**config.mk**
```make
export PLATFORM = asap7
export DESIGN_NAME = mmio_io_responder
export DESIGN_NICKNAME = d
export VERILOG_FILES = /design/src/rtl/io_pkg.sv /design/src/rtl/btn_conditioner.sv /design/src/rtl/mmio_io_responder.sv
export SDC_FILE = /design/constraint.sdc
export NUM_CORES = 1
export LEC_CHECK = 0
export ABC_AREA = 1
export BUFFER_PORTS_ARGS = -buffer_cell BUFx2_ASAP7_75t_R
export CAP_MARGIN = 25
export CORE_UTILIZATION = 56
export CORNER = WC
export DETAILED_ROUTE_END_ITERATION = 12
export GPL_TIMING_DRIVEN = 0
export PLACE_DENSITY = 0.91
export SETUP_SLACK_MARGIN = 30.0
export SYNTH_ARGS = -nofsm -noshare
export SYNTH_HDL_FRONTEND = slang
export SYNTH_SLANG_ARGS = --single-unit
```
**constraint.sdc**
```tcl
# times in ps, capacitances in fF
create_clock -name clk -period 620 [get_ports clk]
set_input_delay 124 -clock clk [delete_from_list [all_inputs] [get_ports clk]]
set_output_delay 124 -clock clk [all_outputs]
set_load 1 [all_outputs]
```
**src/rtl/io_pkg.sv**
```systemverilog
// Shared constants for the MMIO IO responder: register offsets and status bit positions.
package io_pkg;

    localparam int unsigned DATA_W = 32;
    localparam int unsigned SW_W   = 16;

    localparam logic [1:0] IO_STATUS   = 2'b00;
    localparam logic [1:0] IO_SWDATA   = 2'b01;
    localparam logic [1:0] IO_LEDDATA  = 2'b10;
    localparam logic [1:0] IO_RESERVED = 2'b11;

    localparam int unsigned ST_LED_READY = 0;
    localparam int unsigned ST_SW_READY  = 1;

endpackage

```
**src/rtl/btn_conditioner.sv**
```systemverilog
// Raw button -> 2-flop synchronizer -> optional debouncer (DEBOUNCE_EN) -> one-cycle rising-edge pulse.
module btn_conditioner #(
    parameter logic [19:0] DB_CYCLES = 20'd500000
) (
    input  logic clk,
    input  logic reset,
    input  logic raw,
    output logic pulse
);

    logic       s1;
    logic       s2;
    logic       filt;
    logic       prev;
    logic       armed;
    logic [1:0] vld;

    // armed only once a genuinely sampled low has been seen, so a button held through reset cannot fire
    always_ff @(posedge clk) begin
        if (reset) begin
            s1    <= 1'b0;
            s2    <= 1'b0;
            vld   <= 2'b00;
            armed <= 1'b0;
            prev  <= 1'b0;
            pulse <= 1'b0;
        end else begin
            s1    <= raw;
            s2    <= s1;
            vld   <= {vld[0], 1'b1};
            armed <= armed | (vld[1] & ~s2);
            prev  <= filt;
            pulse <= armed & filt & ~prev;
        end
    end

`ifdef DEBOUNCE_EN
    localparam int unsigned CNT_W = $clog2(int'(DB_CYCLES) + 1);

    logic [CNT_W-1:0] cnt;

    // filtered level follows s2 only after DB_CYCLES consecutive disagreeing cycles
    always_ff @(posedge clk) begin
        if (reset) begin
            cnt  <= '0;
            filt <= 1'b0;
        end else if (s2 != filt) begin
            if (cnt == CNT_W'(DB_CYCLES - 20'd1)) begin
                cnt  <= '0;
                filt <= s2;
            end else begin
                cnt <= cnt + CNT_W'(1);
            end
        end else begin
            cnt <= '0;
        end
    end
`else
    logic unused_db;

    assign filt      = s2;
    assign unused_db = ^DB_CYCLES;
`endif

endmodule

```
**src/rtl/mmio_io_responder.sv**
```systemverilog
// MMIO peripheral responder: button/ready handshake, switch capture and LED register.
// Optional debounce of the buttons is enabled with DEBOUNCE_EN.
module mmio_io_responder
    import io_pkg::*;
#(
    parameter logic [19:0] DB_CYCLES = 20'd500000,
    parameter int unsigned LED_W     = 12
) (
    input  logic              clk,
    input  logic              reset,
    input  logic              pRead,
    input  logic              pWrite,
    input  logic [1:0]        addr,
    input  logic [DATA_W-1:0] writeData,
    output logic [DATA_W-1:0] readData,
    input  logic              btnL,
    input  logic              btnR,
    input  logic [SW_W-1:0]   switch,
    output logic [LED_W-1:0]  led
);

    logic            btnl_p;
    logic            btnr_p;
    logic [SW_W-1:0] sw_s1;
    logic [SW_W-1:0] sw_s2;
    logic [SW_W-1:0] sw_cap;
    logic            sw_ready;
    logic            led_ready;
    logic            sw_rd;
    logic            led_wr;
    logic            unused_wdata;

    btn_conditioner #(.DB_CYCLES(DB_CYCLES)) u_btnl (
        .clk   (clk),
        .reset (reset),
        .raw   (btnL),
        .pulse (btnl_p)
    );

    btn_conditioner #(.DB_CYCLES(DB_CYCLES)) u_btnr (
        .clk   (clk),
        .reset (reset),
        .raw   (btnR),
        .pulse (btnr_p)
    );

    assign sw_rd        = pRead & (addr == IO_SWDATA);
    assign led_wr       = pWrite & (addr == IO_LEDDATA);
    assign unused_wdata = ^writeData[DATA_W-1:LED_W];

    // set events win over the clearing read/write in the same cycle
    always_ff @(posedge clk) begin
        if (reset) begin
            sw_s1     <= '0;
            sw_s2     <= '0;
            sw_cap    <= '0;
            sw_ready  <= 1'b0;
            led_ready <= 1'b0;
            led       <= '0;
        end else begin
            sw_s1 <= switch;
            sw_s2 <= sw_s1;
            if (btnr_p) begin
                sw_cap   <= sw_s2;
                sw_ready <= 1'b1;
            end else if (sw_rd) begin
                sw_ready <= 1'b0;
            end
            if (led_wr) begin
                led <= writeData[LED_W-1:0];
            end
            if (btnl_p) begin
                led_ready <= 1'b1;
            end else if (led_wr) begin
                led_ready <= 1'b0;
            end
        end
    end

    // read mux reflects pre-edge state
    always_comb begin
        readData = '0;
        if (pRead) begin
            case (addr)
                IO_STATUS: begin
                    readData[ST_LED_READY] = led_ready;
                    readData[ST_SW_READY]  = sw_ready;
                end
                IO_SWDATA: readData = DATA_W'(sw_cap);
                default:   readData = '0;
            endcase
        end
    end

endmodule
```
After elaboration in Yosys (flattened, before gate mapping)
Cells that the tools add are included.
- flip-flop bits (word level): 76
- bits of input ports: 56
- output and inout bits: 44
- logic and storage cells: 48
- equal/unequal tests: 2
- mux-type cells: 9
- bitwise gates (word level): 14
- reduce and logical (&&, ||, !) cells: 3
- operators by type and width (cell ; count):
    two-way mux 16 bit ; 1
    two-way mux 14 bit ; 1
    bitwise AND 1 bit ; 8
    two-way mux 1 bit ; 6
    inverter 1 bit ; 4
    one-hot mux 2 bit (2 select lines) ; 1
    nonzero test 2 bit ; 2
    == test 2 x 1 -> 1 bit, second input constant ; 1
    == test 2 bit, second input constant ; 1
    zero test 2 bit ; 1
    OR 1 bit ; 2

Depth between registers and ports, before layout
Gate-level depths: netlist of the first run.
- word-level depth: 4
- depth in mapped cells: 6
- depth with buffers taken out: 4

By module
Synthesis of the first run repeated with hierarchy kept, for this count alone.
- cells, all modules: 280
- area total of the unflattened synthesis: 42.165 µm²
- by module, submodules not included (module ; times used ; cells each ; area an instance (µm²) ; seq. area each (µm²)):
    mmio_io_responder ; 1 ; 240 ; 35.896 ; 18.079
    btn_conditioner ; 2 ; 20 ; 3.135 ; 2.041

Least setup slack after synthesis of the first run
Ideal clock, no wire load.
- kind: input to output
- from: input addr[0]
- to: output readData[10]
- data arrival time: 285.8 ps
- required time: 496.0 ps
- path slack: 210.2 ps
- stages on the path: 6
- path buffers: 3
- path through: BUFx6f -> INVx5 -> OR2x2 -> BUFx6f -> BUFx12f -> NOR2x2
- longest elaborated chain between the ends: 3
- RTL lines (item ; line ; text):
    start: declaration ; mmio_io_responder.sv:13 ; input logic [1:0] addr,
    == test 2 x 1 -> 1 bit ; mmio_io_responder.sv:84 ; case (addr)
    two-way mux 14 bit ; mmio_io_responder.sv:84 ;
    two-way mux 16 bit ; mmio_io_responder.sv:83 ; if (pRead) begin
    end: declaration ; mmio_io_responder.sv:15 ; output logic [DATA_W-1:0] readData,
Every way passes these cells.

Final worst setup path of the first run
- from: input addr[1]
- to: output readData[11]
Same word-level chain as after synthesis.

==> results of run 1 <==
-- layout make-up --
type | instances | area [µm²] | area share, %
buffer | 34 | 3.003 | 6.071
clock buffer | 11 | 1.210 | 2.446
clock inverter | 5 | 0.5249 | 1.061
inverter | 22 | 1.035 | 2.093
multi-input combinational | 139 | 15.16 | 30.65
sequential | 74 | 21.58 | 43.62
tap | 62 | 1.808 | 3.655
tie | 16 | 0.6998 | 1.415
timing repair buffer | 61 | 4.447 | 8.989
-- how the worst max path moves through the flow --
stage / start / depth (start not counted) / end / slack [ps]
floorplan: addr[0] / 6 / readData[10] / 210
global placement: addr[1] / 8 / readData[11] / 144
detailed placement: addr[1] / 8 / readData[3] / 141
CTS: addr[1] / 8 / readData[3] / 141
global route: addr[1] / 8 / readData[3] / 132
finish: addr[1] / 8 / readData[11] / 141
-- state kept, by name, summed over array words and instances, names as in the netlist --
register      flops
led              12
led_ready         1
sw_cap           16
sw_ready          1
sw_s1            16
sw_s2            16
u_btnl.armed      1
u_btnl.filt       1
u_btnl.prev       1
u_btnl.pulse      1
u_btnl.s1         1
u_btnl.vld        1
u_btnr.armed      1
u_btnr.filt       1
u_btnr.prev       1
u_btnr.pulse      1
u_btnr.s1         1
u_btnr.vld        1
-- power by group through the flow --
stage          registers, mW  clock network [mW]  logic (mW)
2_1_floorplan          0.120                   0      0.0153
3_3_place_gp           0.120                   0      0.0202
3_5_place_dp           0.120                   0      0.0204
4_1_cts                0.116              0.0734      0.0205
5_1_grt                0.116              0.0773      0.0216
6_report               0.116              0.0729      0.0204
-- per-layer routing --
layer  share of wire, %  GRT usage, %  vias up  wire, µm
M1                    -             -      994         -
M2                   36         13.11     1085       203
M3                   46         12.53      117       258
M4                  8.7         2.921       57        49
M5                  9.4         5.243        0        53
M6                    0             0        0         0
M7                    0             0        -         0
-- cell usage after synthesis (all sizes together) --
master	count
BUF	34
AO21	16
OAI21	14
AND2	21
OR2	1
AOI21	30
AND3	2
INV	22
NAND2	2
DFFHQN	74
NOR2	37
TIELO	1
NAND3	12
OA21	2
AOI211	2
-- cell families (layout without fill, tap and decap cells) --
logic type | after synthesis | after routing | share of synthesized area, %
simple gates | 75 | 75 | 19.79
flops | 74 | 74 | 52.86
compound gates | 64 | 64 | 17.36
buf+inv | 56 | 133 | 9.893
other cells | 1 | 16 | 0.1071
-- worst max-delay path, delay by kind of cell --
kind / cells / cell delay, ps
and+or+nand+nor: 3 / 79
buffers and inverters: 5 / 147
-- cell usage in the layout (no fill, tap or decap), drive strengths merged --
cell type | Yosys | final
AND2 | 21 | 21
DFFHQN | 74 | 74
OA21 | 2 | 2
AO21 | 16 | 16
INV | 22 | 27
OR2 | 1 | 1
NOR2 | 37 | 37
TIELO | 1 | 16
AOI211 | 2 | 2
NAND3 | 12 | 12
OAI21 | 14 | 14
NAND2 | 2 | 2
BUF | 34 | 106
AOI21 | 30 | 30
AND3 | 2 | 2
==> flow_summary.ini, run 1 <==
[routing]
route.vias.total = 2253
drt-wirelength-per-cell_um = 1.330
dr.pass1.iters = 3
drtIter0Drc = 36
via_per_inst = 5.314
routed_wirelength_um = 564
drc = 0
ant_nets = 0

[sta]
timing.fmax_mhz = 2089
rsz0062_at_grt = no
period_needed_ps = 478.7
setup_ws_ps = 141.3
setup_viol = 0
hold_viol = 0
final.setup.tns_ps = 0
slew_headroom_pct = 71.19
clock_skew_ps = 8.822
slew_violations = 0
worstMarginPinSlew_ps = 92.18
fin_crit_sh_pct = 77.22
whs_ps = 41.59

[finish]
finish.utilization_pct = 69.71
n_fill_cell = 363
num_antenna_cells = 0
layout.cells.non_filler = 424
layout-drive-gt1-share_pct = 40.88
area_growth_pct = 21.18
layout.nets = 413
fin_area_um2 = 49.47

[floorplanning]
rows = 31
die-area_um2 = 111.0
coreArea_um2 = 70.96
ioPinCount = 100
start_util_pct = 57.53
die_x_um = 10.54
die_h_um = 10.54

[synth]
synth_seq_cells = 74
synthesis.area_um2 = 40.82
synthDominantCellAreaShare_pct = 52.86
yosysUniqueCellTypes = 22
synth_cells = 270
ys_seq_area_share_pct = 52.86
synth_area_leaders = DFFHQNx1, AOI21x1, NOR2x1, NAND3x1, AND2x2
yosys.area.top_type = DFFHQNx1
ys.warnings.count = 1
avgSynthCellArea_um2 = 0.1512

[flow_run]
drv_cap = 0

[run_status]
outcome = finished, final reports clean

[hold_path]
worstHoldStart = reset
holdPathEnd = u_btnl.prev
hold_class = input port to register
min_path_cells = 2

[pwr]
p_leak_nw = 596.6
combPwrFrac_pct = 9.8
p_clk_share_pct = 34.9
power_uw = 209.0
p_sw_uw = 53.89
p_seq_share_pct = 55.4
swShare_pct = 25.78
p_int_uw = 154.5
ir_worst_vdd_v = 0.001491
p_per_area_nw_per_um2 = 4225

[setup_path]
critPathArrivalTime_ps = 355
required_ps = 496
r2r_end = sw_cap[14]
cpPeakStageDelay_ps = 40
ff2ff_path_depth = 5
crit_path_end_kind = primary output
r2r-start = u_btnr.pulse
path_common_cell = BUFx2
cp_slowest_cell = OR2x2
crit_fanout = 10
crit_path_start_kind = input port
r2r_setup_slack_ps = 342
crit_type = input port to primary output
crit_chain = BUFx2 > INVx1 > NAND2x2 > OR2x2 > BUFx6f > BUFx12f > NOR2x2 > BUFx2

[clocking]
cts_buffers = 9
insertion_delay_ps = 98
cts_resized = 0
cts_tree = built
hold_buffers = 0
h-tree-depth = 3
cts_sinks = 74
cts_setup_buffers = 0
clk_pin_slew_ps = 60
clock_path_buffers = 2
root_buffer = BUFx2

[global_routing]
grt_pass1_wl_um = 951
overflow = 0
track_usage_pct = 6.810
grt_pass1_vias = 2288
grt_max_degree = 15

[placement]
placed_cell_area_um2 = 47.73
dpl.hpwl_um = 460.4
io_buffers = 61
numPlacedInstances = 408
post-place-ws_ps = 141.1
gp_congestion = 0.5289
No activity file was read; power rests on OpenSTA's default activity.
==> run 2: changes to the inputs <==
--- a/config.mk
+++ b/config.mk
@@ -5,14 +5,14 @@
 export SDC_FILE = /design/constraint.sdc
 export NUM_CORES = 1
 export LEC_CHECK = 0
-export ABC_AREA = 1
+export ABC_AREA = 0
 export BUFFER_PORTS_ARGS = -buffer_cell BUFx2_ASAP7_75t_R
 export CAP_MARGIN = 25
-export CORE_UTILIZATION = 56
+export CORE_UTILIZATION = 47
 export CORNER = WC
 export DETAILED_ROUTE_END_ITERATION = 12
 export GPL_TIMING_DRIVEN = 0
-export PLACE_DENSITY = 0.91
+export PLACE_DENSITY = 0.82
 export SETUP_SLACK_MARGIN = 30.0
 export SYNTH_ARGS = -nofsm -noshare
 export SYNTH_HDL_FRONTEND = slang
==> constraint.sdc (replaced) <==
# times in ps, capacitances in fF
create_clock -name clk -period 430 [get_ports clk]
set_input_delay 86 -clock clk [delete_from_list [all_inputs] [get_ports clk]]
set_output_delay 86 -clock clk [all_outputs]
set_load 1 [all_outputs]
==> run 2 against run 1 <==
Against the previous run:
- final area is 5.9% higher
- via count is 8.5% higher
- sequential power is 44% higher
- register-to-register slack worse by 190 ps
- setup slack worse by 120 ps
- synthesized cell count is 12% higher
- first-iteration DRC count is 53% higher
- critical path type is now register to primary output
- largest power group unchanged
==> flow_summary.ini, run 2 <==
[synth]
synth_simple_gate_area_share_pct = 23.89
async_flop_share_pct = 0
synth_cells = 303
yosys.area.top_type = DFFHQNx1
synth_seq_cells = 74
synth_top_cells_by_count = DFFHQNx1, NOR2x1, INVx1, BUFx2, AND2x2
synth_comb_area_leader = simple AND/OR/NAND/NOR gates
synth_compound_area_share_pct = 8.889
avgSynthCellArea_um2 = 0.1386
synth_area_leaders = DFFHQNx1, NOR2x1, BUFx2, OA211x2, AND2x2
synth_most_common_cell = DFFHQNx1
synth-xor-area-share_pct = 0
ys.flop_type = DFFHQNx1
ys.warnings.count = 1
synthesis.area_um2 = 41.99
synthAdderAreaFrac_pct = 0
ys_seq_area_share_pct = 51.39
synthDominantCellAreaShare_pct = 51.39
yosysUniqueCellTypes = 23

[pwr]
p_per_area_nw_per_um2 = 6543
p_clk_share_pct = 43.0
swShare_pct = 20.76
p_seq_share_pct = 48.8
combPwrFrac_pct = 8.3
p_leak_nw = 729.4
p_int_uw = 270.8
ir_worst_vdd_v = 0.002497
p_sw_uw = 71.13

[routing]
wl_m4_um = 59
m3WireLength_um = 267
dr.pass1.iters = 4
drt-wirelength-per-cell_um = 1.298
drtIter0Drc = 55
m2_length_um = 240
drc = 0
route.vias.total = 2445
routed_wirelength_um = 610
ant_nets = 0
via_per_inst = 5.202

[finish]
layout_common_cells = BUFx2, DFFHQNx1, NOR2x1
multi_input_area_um2 = 13.76
reg.largest.list = sw_cap x16, sw_s1 x16, sw_s2 x16
n_fill_cell = 442
regArea_um2 = 21.58
final_common_cell = BUFx2
num_antenna_cells = 0
layout-drive-gt1-share_pct = 49.25
fin_area_um2 = 52.37
layout.nets = 453
area_growth_pct = 24.72

[sta]
clock_skew_ps = 8.579
final.setup.tns_ps = 0
hold_viol = 0
rsz0062_at_grt = yes
period_needed_ps = 405.4
setup_ws_ps = 24.63
worstMarginPinSlew_ps = 87.64
fin_crit_sh_pct = 94.27
timing.fmax_mhz = 2467
slew_headroom_pct = 72.61
slew_violations = 0
setup_viol = 0

[floorplanning]
die_x_um = 11.45
start_util_pct = 48.68
ioPinCount = 100
coreArea_um2 = 86.26
rows = 34
die_h_um = 11.45
die-area_um2 = 131.1

[flow_run]
drv_cap = 0

[placement]
placed_cell_area_um2 = 49.15
io_buffers = 62
post-place-ws_ps = 41.12
gp_congestion = 0.5330
dpl.hpwl_um = 473.3

[setup_path]
r2r_setup_slack_ps = 150
required_ps = 344
crit_path_start_kind = register
crit_fanout = 2
critPathArrivalTime_ps = 319
crit_path_end_kind = primary output
crit_type = register to primary output

[global_routing]
grt_pass1_wl_um = 1003
grt_max_degree = 14
overflow = 0
grt_pass1_vias = 2364
track_usage_pct = 5.789

[run_status]
outcome = finished, final reports clean

[clocking]
cts_buffers = 9
root_buffer = BUFx2
cts_tree = built
insertion_delay_ps = 96
clk_pin_slew_ps = 58
clock_path_buffers = 2
cts_sinks = 74
h-tree-depth = 3

[hold_path]
hold_class = input port to register
## run 2: path summary, 6_finish.rpt
| check | from | endpoint | cells after the start |
|---|---|---|---|
| max reg2reg | u_btnr.pulse | sw_cap[11] | 4 |
| min | switch[15] | sw_s1[15] | 2 |
| max | led_ready | readData[0] | 4 |
| min reg2reg | sw_s1[11] | sw_s2[11] | 1 |
## run 2: cells by family after synthesis
family                 Yosys count
buffers and inverters           90
flip-flops                      74
AO/OA/AOI/OAI                   34
other                            1
AND/OR/NAND/NOR                104
## run 2: final cells by class
class                           instances  area share [%]
Tie cell                               16           1.336
Sequential cell                        74           41.20
Buffer                                 52           9.271
Multi-Input combinational cell        138           26.28
Tap cell                               68           3.786
Inverter                               38           3.396
Clock inverter                          1          0.2227
Clock buffer                           15           4.761
Timing Repair Buffer                   68           9.744
## run 2: what timing repair did
action                     CTS  global route
hold buffers                 1             3
hold endpoints to repair     2             3
setup endpoints to repair    2             2
pin swaps                    4             0
gates resized for setup      6             0
setup buffers                1             1
## run 2: power by group through the flow
stage               clock network [mW]  registers, mW  logic [mW]
floorplan                            0          0.174      0.0202
global placement                     0          0.174      0.0270
detailed placement                   0          0.174      0.0274
CTS                              0.149          0.167      0.0279
global route                     0.153          0.168      0.0299
finish                           0.147          0.167      0.0283
## run 2: critical path, stage by stage, from the launching register on
cell and delay (ps):
DFFHQNx1 96, NAND2x1 18, OA211x2 54, BUFx3 31, BUFx6f 25
## run 2: per-stage QoR
step / total power, mW / hold WS [ps] / util, % / instances
floorplan: 0.1938 / 66.73 / - / 318
global placement: 0.2009 / 68.33 / 56.98 / 448
detailed placement: 0.2012 / 67.91 / 56.98 / 448
CTS: 0.3438 / 4.599 / 60.38 / 466
global route: 0.3505 / 0.3201 / 60.72 / 470
finish: 0.3427 / 8.284 / 60.72 / 470
## run 2: metal layers
layer / share of wire [%] / global-route usage, %
M3: 44 / 10.31
M7: 0 / 0
M5: 6.9 / 3.638
M6: 0 / 0
M4: 9.7 / 2.164
M2: 39 / 12.60
==> run 3: changes to the inputs <==
--- a/config.mk
+++ b/config.mk
@@ -16,4 +16,6 @@
 export SETUP_SLACK_MARGIN = 30.0
 export SYNTH_ARGS = -nofsm -noshare
 export SYNTH_HDL_FRONTEND = slang
+export SYNTH_HIERARCHICAL = 1
+export SYNTH_MINIMUM_KEEP_SIZE = 0
 export SYNTH_SLANG_ARGS = --single-unit
==> run 3 against run 2 <==
Against the previous run:
- cell count increased by 3.4%
- routed wire length rose by 1.6%
- clock power fell by 24%
- sequential cell count is 2 higher
==> flow_summary.ini, run 3 <==
[run_status]
outcome = finished, final reports clean

[clocking]
insertion_delay_ps = 99
h-tree-depth = 3
cts_buffers = 9
cts_sinks = 76
cts_tree = built
clock_path_buffers = 2
root_buffer = BUFx2
clk_pin_slew_ps = 59

[synth]
ys.warnings.count = 34
ys_seq_area_share_pct = 51.91
async_flop_share_pct = 0
synth_seq_cells = 76
synth_most_common_cell = DFFHQNx1
avgSynthCellArea_um2 = 0.1386
synthesis.area_um2 = 42.69
yosys.area.top_type = DFFHQNx1
ys.flop_type = DFFHQNx1
synthDominantCellAreaShare_pct = 51.91
synth_cells = 308
yosysUniqueCellTypes = 21
synth_area_leaders = DFFHQNx1, NOR2x1, BUFx2, OA211x2, AND2x2
synth_top_cells_by_count = DFFHQNx1, NOR2x1, INVx1, BUFx2, AND2x2

[routing]
route.vias.total = 2517
drc = 0
drtIter0Drc = 53
wl_m4_um = 48
ant_nets = 0
routed_wirelength_um = 620
m2_length_um = 222
dr.pass1.iters = 4
via_per_inst = 5.179
drt-wirelength-per-cell_um = 1.276
m3WireLength_um = 292

[finish]
layout_common_cells = BUFx2, DFFHQNx1, NOR2x1
reg.largest.list = sw_cap x16, sw_s1 x16, sw_s2 x16
n_fill_cell = 458
finish.utilization_pct = 59.25
fin_area_um2 = 53.22
layout.cells.non_filler = 486
layout.nets = 467
area_growth_pct = 24.66
num_antenna_cells = 0
layout-drive-gt1-share_pct = 50.00
final_common_cell = BUFx2

[global_routing]
grt_pass1_wl_um = 1026
track_usage_pct = 5.965
grt_max_degree = 15
overflow = 0
grt_pass1_vias = 2489

[hold_path]
min_path_cells = 2
worstHoldStart = switch[2]
hold_class = input port to register

[sta]
timing.fmax_mhz = 2473
setup_viol = 0
whs_ps = 7.661
rsz0062_at_grt = yes
hold_viol = 0
worstMarginPinSlew_ps = 114.7
fin_crit_sh_pct = 94.03
slew_violations = 0
final.setup.tns_ps = 0
period_needed_ps = 404.3
clock_skew_ps = 9.603
slew_headroom_pct = 64.14

[placement]
placed_cell_area_um2 = 49.98
numPlacedInstances = 456
gp_congestion = 0.5283
io_buffers = 63
dpl.hpwl_um = 499

[floorplanning]
coreArea_um2 = 89.81
ioPinCount = 100
die_x_um = 11.53
rows = 35
die-area_um2 = 132.9
die_h_um = 11.53
start_util_pct = 47.53

[setup_path]
required_ps = 344
crit_fanout = 2
crit_type = register to primary output
r2r-start = u_btnr/pulse
ff2ff_path_depth = 5
critPathArrivalTime_ps = 318
crit_path_end_kind = primary output
crit_path_start_kind = register
crit_start = led_ready

[flow_run]
drv_cap = 0

[pwr]
p_leak_nw = 731.8
p_per_area_nw_per_um2 = 5837
ir_worst_vdd_v = 0.001742
## run 3: cell type report
class                      instances  area (µm²)  area share [%]
clock inverter                     4      0.6269           1.178
timing repair buffer              77       5.759           10.82
multi-input combinational        139       13.95           26.22
sequential                        76       22.16           41.64
tap                               70       2.041           3.836
clock buffer                      12       1.414           2.658
buffer                            51       4.680           8.795
inverter                          41       1.881           3.534
tie                               16      0.6998           1.315
## run 3: metal layers
layer	track usage, %	up-vias
M5	4.336	2
M2	10.67	1190
M4	2.990	65
M6	0	0
M7	0	-
M1	-	1118
M3	11.56	142
## run 3: where the power goes
part / switching [mW] / internal [mW] / leakage [nW]
registers: 0.00278 / 0.169 / 205
clock network: 0.0598 / 0.0511 / 31.7
logic: 0.0124 / 0.0149 / 495
## run 3: cells by family after synthesis
| family | count (synthesis) | synth area share [%] |
|---|---|---|
| AOI/OAI and AO/OA | 34 | 8.641 |
| buffers and inverters | 92 | 15.30 |
| DFF | 76 | 51.91 |
| other | 1 | 0.1025 |
| and+or+nand+nor | 105 | 24.04 |
## run 3: final timing paths
check                     end  slack [ps]
hold reg to reg      sw_s2[9]          59
setup reg to reg    sw_cap[6]         154
setup / recovery  readData[0]          26
hold / removal       sw_s1[2]           8
## run 3: critical path, cell delays in order, from the launching register on
cell,delay (ps)
DFFHQNx1,97
NAND2x1,17
OA211x2,52
BUFx3,30
BUFx6f,24
## run 3: through the flow
stage / worst slack [ps] / power (mW)
after global placement: 41.53 / 0.2044
after global routing: 11.49 / 0.3188
after floorplan: 112.5 / 0.1968
final: 25.68 / 0.3106
after CTS: 24.70 / 0.3104
after detailed placement: 38.39 / 0.2049
## run 3: what timing repair did
item	in CTS	in global routing
pin swaps	4	1
resized for setup	6	0
endpoints found under the hold margin	0	11
setup buffers	2	1
setup endpoints to repair	2	2
hold buffers	0	11
